[config.mk]
export PLATFORM = asap7
export DESIGN_NAME = grid_erosion_engine_flat
export DESIGN_NICKNAME = d
export VERILOG_FILES = /design/src/rtl/grid_erosion_engine_if.sv /design/src/rtl/grid_erosion_engine.sv /design/src/flat_wrapper.sv
export SDC_FILE = /design/constraint.sdc
export NUM_CORES = 2
export LEC_CHECK = 0
export BUFFER_PORTS_ARGS = -buffer_cell BUFx2_ASAP7_75t_R
export CAP_MARGIN = 0
export CORE_UTILIZATION = 30
export CORNER = BC
export DETAILED_ROUTE_END_ITERATION = 10
export PLACE_DENSITY_LB_ADDON = 0.05
export SYNTH_ARGS = -nofsm -noshare
export SYNTH_HDL_FRONTEND = slang
export SYNTH_SLANG_ARGS = --single-unit
[constraint.sdc]
# times in ps, capacitances in fF
create_clock -name clk -period 2060 [get_ports clk]
set_input_delay 618 -clock clk [delete_from_list [all_inputs] [get_ports clk]]
set_output_delay 618 -clock clk [all_outputs]
set_load 2 [all_outputs]
[src/rtl/grid_erosion_engine_if.sv]
// Load, control, status and readback bundle for the grid erosion engine.
// master drives rows/commands and reads status; slave is the engine.
interface grid_erosion_engine_if #(
  parameter int WIDTH = 16,
  parameter int DEPTH = 16,
  parameter int SW    = 8,
  parameter int CW    = $clog2(WIDTH*DEPTH+1),
  parameter int AW    = $clog2(DEPTH)
);
  logic             load_valid;
  logic             load_ready;
  logic [WIDTH-1:0] load_row;
  logic             start;
  logic             conn8;
  logic [3:0]       thresh;
  logic [SW-1:0]    max_sweeps;
  logic             clear;
  logic             busy;
  logic             done;
  logic             truncated;
  logic [CW-1:0]    first_removed;
  logic [CW-1:0]    total_removed;
  logic [SW-1:0]    sweeps;
  logic [AW-1:0]    rd_addr;
  logic [WIDTH-1:0] rd_row;

  modport master (
    output load_valid, load_row, start, conn8, thresh, max_sweeps, clear, rd_addr,
    input  load_ready, busy, done, truncated, first_removed, total_removed, sweeps, rd_row
  );

  modport slave (
    input  load_valid, load_row, start, conn8, thresh, max_sweeps, clear, rd_addr,
    output load_ready, busy, done, truncated, first_removed, total_removed, sweeps, rd_row
  );
endinterface

[src/rtl/grid_erosion_engine.sv]
// Iterative grid erosion: rows load one per beat (load_ready high only in IDLE), then one
// whole-grid Jacobi sweep per clock until a sweep removes nothing or the sweep limit is hit.
module grid_erosion_engine #(
  parameter int WIDTH = 16,
  parameter int DEPTH = 16,
  parameter int SW    = 8,
  localparam int CW   = $clog2(WIDTH*DEPTH+1),
  localparam int AW   = $clog2(DEPTH)
) (
  input logic                clk,
  input logic                rst_n,
  grid_erosion_engine_if.slave bus
);

  typedef enum logic [1:0] {
    IDLE   = 2'd0,
    LOADED = 2'd1,
    RUN    = 2'd2,
    DONE   = 2'd3
  } state_t;

  state_t           state_q, state_d;
  logic [WIDTH-1:0] grid_q [DEPTH];
  logic [WIDTH-1:0] grid_d [DEPTH];
  logic [WIDTH-1:0] next_grid [DEPTH];
  logic [WIDTH+1:0] pad [DEPTH+2];
  logic [AW-1:0]    wr_ptr_q, wr_ptr_d;
  logic             conn8_q, conn8_d;
  logic [3:0]       thresh_q, thresh_d;
  logic [SW-1:0]    max_q, max_d;
  logic [CW-1:0]    first_q, first_d;
  logic [CW-1:0]    total_q, total_d;
  logic [SW-1:0]    sweeps_q, sweeps_d;
  logic [SW-1:0]    sweeps_inc;
  logic             trunc_q, trunc_d;
  logic [CW-1:0]    rem_cnt;

  // Zero border so edge cells see out-of-grid neighbours as empty.
  always_comb begin
    for (int r = 0; r < DEPTH + 2; r++) pad[r] = '0;
    for (int r = 0; r < DEPTH; r++) pad[r+1] = {1'b0, grid_q[r], 1'b0};
  end

  always_comb begin
    logic [3:0] nb;
    logic       kill;
    rem_cnt = '0;
    nb      = '0;
    kill    = 1'b0;
    for (int r = 0; r < DEPTH; r++) next_grid[r] = grid_q[r];
    for (int r = 0; r < DEPTH; r++) begin
      for (int c = 0; c < WIDTH; c++) begin
        nb = 4'(pad[r][c+1]) + 4'(pad[r+2][c+1]) + 4'(pad[r+1][c]) + 4'(pad[r+1][c+2]);
        if (conn8_q)
          nb = nb + 4'(pad[r][c]) + 4'(pad[r][c+2]) + 4'(pad[r+2][c]) + 4'(pad[r+2][c+2]);
        kill = grid_q[r][c] && (nb < thresh_q);
        next_grid[r][c] = grid_q[r][c] & ~kill;
        rem_cnt = rem_cnt + CW'(kill);
      end
    end
  end

  assign sweeps_inc = (&sweeps_q) ? sweeps_q : sweeps_q + SW'(1);

  always_comb begin
    state_d  = state_q;
    wr_ptr_d = wr_ptr_q;
    conn8_d  = conn8_q;
    thresh_d = thresh_q;
    max_d    = max_q;
    first_d  = first_q;
    total_d  = total_q;
    sweeps_d = sweeps_q;
    trunc_d  = trunc_q;
    for (int r = 0; r < DEPTH; r++) grid_d[r] = grid_q[r];

    case (state_q)
      IDLE: begin
        if (bus.load_valid) begin
          grid_d[wr_ptr_q] = bus.load_row;
          if (wr_ptr_q == AW'(DEPTH - 1)) begin
            wr_ptr_d = '0;
            state_d  = LOADED;
          end else begin
            wr_ptr_d = wr_ptr_q + AW'(1);
          end
        end
      end
      LOADED: begin
        if (bus.start) begin
          state_d  = RUN;
          conn8_d  = bus.conn8;
          thresh_d = bus.thresh;
          max_d    = bus.max_sweeps;
          first_d  = '0;
          total_d  = '0;
          sweeps_d = '0;
          trunc_d  = 1'b0;
        end
      end
      RUN: begin
        if (rem_cnt == '0) begin
          state_d = DONE;
        end else begin
          for (int r = 0; r < DEPTH; r++) grid_d[r] = next_grid[r];
          total_d  = total_q + rem_cnt;
          sweeps_d = sweeps_inc;
          if (sweeps_q == '0) first_d = rem_cnt;
          if ((max_q != '0) && (sweeps_inc == max_q)) begin
            state_d = DONE;
            trunc_d = 1'b1;
          end
        end
      end
      default: ;
    endcase

    // clear outranks start and load beats in the same cycle.
    if (bus.clear) begin
      state_d  = IDLE;
      wr_ptr_d = '0;
      conn8_d  = 1'b0;
      thresh_d = '0;
      max_d    = '0;
      first_d  = '0;
      total_d  = '0;
      sweeps_d = '0;
      trunc_d  = 1'b0;
      for (int r = 0; r < DEPTH; r++) grid_d[r] = '0;
    end
  end

  always_ff @(posedge clk or negedge rst_n) begin
    if (!rst_n) begin
      state_q  <= IDLE;
      wr_ptr_q <= '0;
      conn8_q  <= 1'b0;
      thresh_q <= '0;
      max_q    <= '0;
      first_q  <= '0;
      total_q  <= '0;
      sweeps_q <= '0;
      trunc_q  <= 1'b0;
      for (int r = 0; r < DEPTH; r++) grid_q[r] <= '0;
    end else begin
      state_q  <= state_d;
      wr_ptr_q <= wr_ptr_d;
      conn8_q  <= conn8_d;
      thresh_q <= thresh_d;
      max_q    <= max_d;
      first_q  <= first_d;
      total_q  <= total_d;
      sweeps_q <= sweeps_d;
      trunc_q  <= trunc_d;
      for (int r = 0; r < DEPTH; r++) grid_q[r] <= grid_d[r];
    end
  end

  assign bus.load_ready    = (state_q == IDLE);
  assign bus.busy          = (state_q == RUN);
  assign bus.done          = (state_q == DONE);
  assign bus.truncated     = trunc_q;
  assign bus.first_removed = first_q;
  assign bus.total_removed = total_q;
  assign bus.sweeps        = sweeps_q;
  assign bus.rd_row        = (32'(bus.rd_addr) < DEPTH) ? grid_q[bus.rd_addr] : '0;

endmodule

[src/flat_wrapper.sv]
// flat-port wrapper written by rule: the top's interface ports become plain ports
module grid_erosion_engine_flat 
#(
  parameter int WIDTH = 16,
  parameter int DEPTH = 16,
  parameter int SW    = 8,
  localparam int CW   = $clog2(WIDTH*DEPTH+1),
  localparam int AW   = $clog2(DEPTH)
)
  (clk, rst_n, bus_load_valid, bus_load_row, bus_start, bus_conn8, bus_thresh, bus_max_sweeps, bus_clear, bus_rd_addr, bus_load_ready, bus_busy, bus_done, bus_truncated, bus_first_removed, bus_total_removed, bus_sweeps, bus_rd_row);
  grid_erosion_engine_if #(.WIDTH(WIDTH), .DEPTH(DEPTH), .SW(SW)) bus_i ();
  input logic clk;
  input logic rst_n;
  input wire logic [$bits(bus_i.load_valid)-1:0] bus_load_valid;
  input wire logic [$bits(bus_i.load_row)-1:0] bus_load_row;
  input wire logic [$bits(bus_i.start)-1:0] bus_start;
  input wire logic [$bits(bus_i.conn8)-1:0] bus_conn8;
  input wire logic [$bits(bus_i.thresh)-1:0] bus_thresh;
  input wire logic [$bits(bus_i.max_sweeps)-1:0] bus_max_sweeps;
  input wire logic [$bits(bus_i.clear)-1:0] bus_clear;
  input wire logic [$bits(bus_i.rd_addr)-1:0] bus_rd_addr;
  output wire logic [$bits(bus_i.load_ready)-1:0] bus_load_ready;
  output wire logic [$bits(bus_i.busy)-1:0] bus_busy;
  output wire logic [$bits(bus_i.done)-1:0] bus_done;
  output wire logic [$bits(bus_i.truncated)-1:0] bus_truncated;
  output wire logic [$bits(bus_i.first_removed)-1:0] bus_first_removed;
  output wire logic [$bits(bus_i.total_removed)-1:0] bus_total_removed;
  output wire logic [$bits(bus_i.sweeps)-1:0] bus_sweeps;
  output wire logic [$bits(bus_i.rd_row)-1:0] bus_rd_row;
  assign bus_i.load_valid = bus_load_valid;
  assign bus_i.load_row = bus_load_row;
  assign bus_i.start = bus_start;
  assign bus_i.conn8 = bus_conn8;
  assign bus_i.thresh = bus_thresh;
  assign bus_i.max_sweeps = bus_max_sweeps;
  assign bus_i.clear = bus_clear;
  assign bus_i.rd_addr = bus_rd_addr;
  assign bus_load_ready = bus_i.load_ready;
  assign bus_busy = bus_i.busy;
  assign bus_done = bus_i.done;
  assign bus_truncated = bus_i.truncated;
  assign bus_first_removed = bus_i.first_removed;
  assign bus_total_removed = bus_i.total_removed;
  assign bus_sweeps = bus_i.sweeps;
  assign bus_rd_row = bus_i.rd_row;
  grid_erosion_engine #(.WIDTH(WIDTH), .DEPTH(DEPTH), .SW(SW)) u_core (.clk(clk), .rst_n(rst_n), .bus(bus_i));
endmodule
==> out/qor.yml <==
clock_network:
  worstSkewPairLatency_ps: 85
  cts.root.buffer_cell: "BUFx16f"
  clkTransAtPathRegs_ps: 16
  cts_inserted_buffers: 24
  tritoncts: "done"
  cts.htree.levels: 1
  hold_buffers: 0
  post-cts-setup-buffers: 0
  post_cts_resized: 0
  cts_sinks: 302
  clock_path_buffers: 3
grt:
  grt_pass1_wl_mm: 57.32
  grt_start_max_net_pins: 102
  globalRouteTotalUtil_pct: 13.23
  grt-ovfl-total: 0
  grt_pass1_vias: 72600
sta:
  rsz0062_at_grt: "no"
  timing.clock.skew_ps: 14.59
  final-max-slew-violation-count: 0
  finalSetupTns_ps: 0
  fin_crit_ps: 1633
  achievable-frequency_ghz: 0.6122
  maxSlewHeadroom_pct: 2.948
  timing_hold_violations_final: 0
  setup_violations: 0
  final_cycle_share_pct: 79.29
  tightestPinTransition_ps: 310.6
route:
  route.detailed.wl_per_inst_um: 4.592
  tritonroute_pass_1_iters: 5
  remaining_drc_errors: 0
  route.final.wire_length_mm: 42.80
  vias_per_cell: 9.112
  antenna_left: 0
  routed-via-count: 84930
  drtIter0Drc: 1862
placement:
  total_of_buffers_placed_on_input_and_output_ports: 83
  hpwlAfterDp_mm: 31.17
  place.gp.congestion: 0.6209
synthesis:
  synth.ff_latch_count: 302
  post-synth-top-count-cell: "INVx1"
  synth-async-reset-ratio_pct: 100.0
  synth_top_area_cell: "FAx1"
  synth_sequential_area_ratio_pct: 10.89
  area_fraction_in_compound_gates_after_synthesis_pct: 17.86
  synth_commonest_cells: "1285 x INVx1, 1020 x FAx1, 786 x AO21x1"
  fraction_of_synthesized_cell_area_in_xor_and_xnor_cells_pct: 13.58
  syn-cell-area_um2: 1051
  postSynth.topFlopCell: "DFFASRHQNx1"
  synth_comb_area_leader: "adder cells"
  arithmetic_cell_share_of_the_synthesized_area_counting_full_adders_half_adders_and_majority_gates_pct: 28.12
  avgSynthCellArea_um2: 0.1192
  synth.area.top_cells: "FAx1 20%, DFFASRHQNx1 11%, XNOR2x2 8.6%"
  yosys.area_share.simple_pct: 19.35
  ys_types: 49
  synth_top_cell_area_share_pct: 19.81
  synthesis.yosys.warnings: 1
  postSynthCellCount: 8818
worst_setup_path:
  critical-path-top-cell-by-count: "FAx1"
  start_kind: "flop"
  critical-path-slowest-cell: "FAx1"
  cell_family_contributing_the_most_delay_on_the_critical_path: "adder cells"
  timing.critical_path.slowest_cell_delay_ps: 96
  cp.arrival_ps: 1703
  critical_path_class: "reg -> reg"
  cp.required_ps: 2130
  path_buf_inv: 9
  crit_path_max_fanout: 27
  worstSetupEndpointType: "flop"
cells_and_area:
  area_growth_pct: 1.063
  finalNetCount: 9705
  multi_input_area_um2: 829.6
  diodes_inserted: 0
  drive_above_1_share_pct: 33.39
  nFillCells: 16980
  post-route-util_pct: 30.51
  register_area_um2: 114.5
power_and_ir_drop:
  power_uw: 616.6
  peakVddDrop_mv: 0.7902
  leakagePower_nw: 782.1
  power-per-cell-area_nw_per_um2: 580.6
floorplanning:
  starting_utilization_of_the_core_area_pct: 30.19
  die-width_um: 61.18
  die-height_um: 61.18
  num_rows: 218
  fp.coreArea_um2: 3480
  io-pin-count: 84
  die_footprint_um2: 3743
outcome:
  status: "finished, final reports clean"
run:
  max_cap_violations: 0
hold_path:
  type_of_the_tightest_min_delay_check: "reg -> reg"
==> stage by stage <==
stage                     hold WS (ps)  worst slack, ps  instances  area [um^2]
after floorplan                  37.42            677.6       9119         1064
after global placement           39.30            452.2       9277         1049
after detailed placement         39.21            447.9       9277         1049
after CTS                        39.64            436.6       9321         1062
after global routing             40.84            359.4       9321         1062
final                            39.51            426.6       9321         1062
==> kinds of logic after synthesis <==
group           Yosys count
buf+inv                1957
xor+xnor                890
fa+ha+maj              1685
flops                   302
other cells               1
compound gates         1739
simple gates           2244
==> where the power goes <==
part	internal, mW	switching (mW)
clock	0.175	0.120
combinational	0.0716	0.112
sequential	0.127	0.00990
==> state kept, by name (all words and copies together) (netlist names), 2 cells and up <==
name,cells
u_core.state_q,2
u_core.max_q,8
u_core.wr_ptr_q,4
u_core.bus.total_removed,9
u_core.bus.first_removed,9
u_core.thresh_q,4
u_core.grid_q,256
u_core.bus.sweeps,8
==> layout make-up <==
class | count | share of cell area, %
sequential | 302 | 10.78
clock buffer | 32 | 1.108
inverter | 1286 | 5.313
multi-input combinational | 6558 | 78.11
timing repair buffer | 173 | 1.491
tie | 302 | 1.244
clock inverter | 12 | 0.1483
tap | 656 | 1.801
==> final timing paths <==
path | startpoint | end | slack, ps | cells after the start
max | u_core.grid_q[36] | u_core.grid_q[233] | 427 | 41
max in group asynchronous | rst_n | u_core.grid_q[233] | 1293 | 3
min reg2reg | u_core.bus.first_removed[7] | u_core.bus.first_removed[7] | 40 | 1
max reg2reg | u_core.grid_q[36] | u_core.grid_q[233] | 427 | 41
min | u_core.bus.first_removed[7] | u_core.bus.first_removed[7] | 40 | 1
min in group asynchronous | rst_n | u_core.max_q[1] | 542 | 1
==> layout by cell type (no fill, tap or decap), types with 226 or more instances in the layout <==
cell,Yosys,layout
XOR2x2,324,324
AND2x2,506,505
TIEHIx1,1,302
NOR2x1,352,352
OR2x2,326,326
MAJx2,665,665
NAND2x1,415,413
AO32x1,226,226
AO21x1,786,786
XNOR2x2,565,565
INVx1,1285,1281
DFFASRHQNx1,302,302
FAx1,1020,1020
OR4x1,283,283
==> worst register-to-register path: cells and delay by family (launching register included) <==
family / cells / stage delay (ps)
AO/OA/AOI/OAI: 8 / 340
adder cells (fa/ha/maj): 21 / 935
flip-flops: 1 / 76
AND/OR/NAND/NOR: 3 / 68
buffers and inverters: 9 / 207
==> layer usage <==
layer	global-route usage (%)	vias to the layer above	routed length (um)	share of wire [%]
M7	0	-	5	0.012
M6	0.004878	4	3	0.0070
M5	1.312	17	678	1.6
M4	3.387	346	3650	8.5
M3	28.68	5229	21900	51
M2	30.51	53120	16570	39
M1	-	26220	-	-
Note: power is estimated with default switching activity, not from simulation.
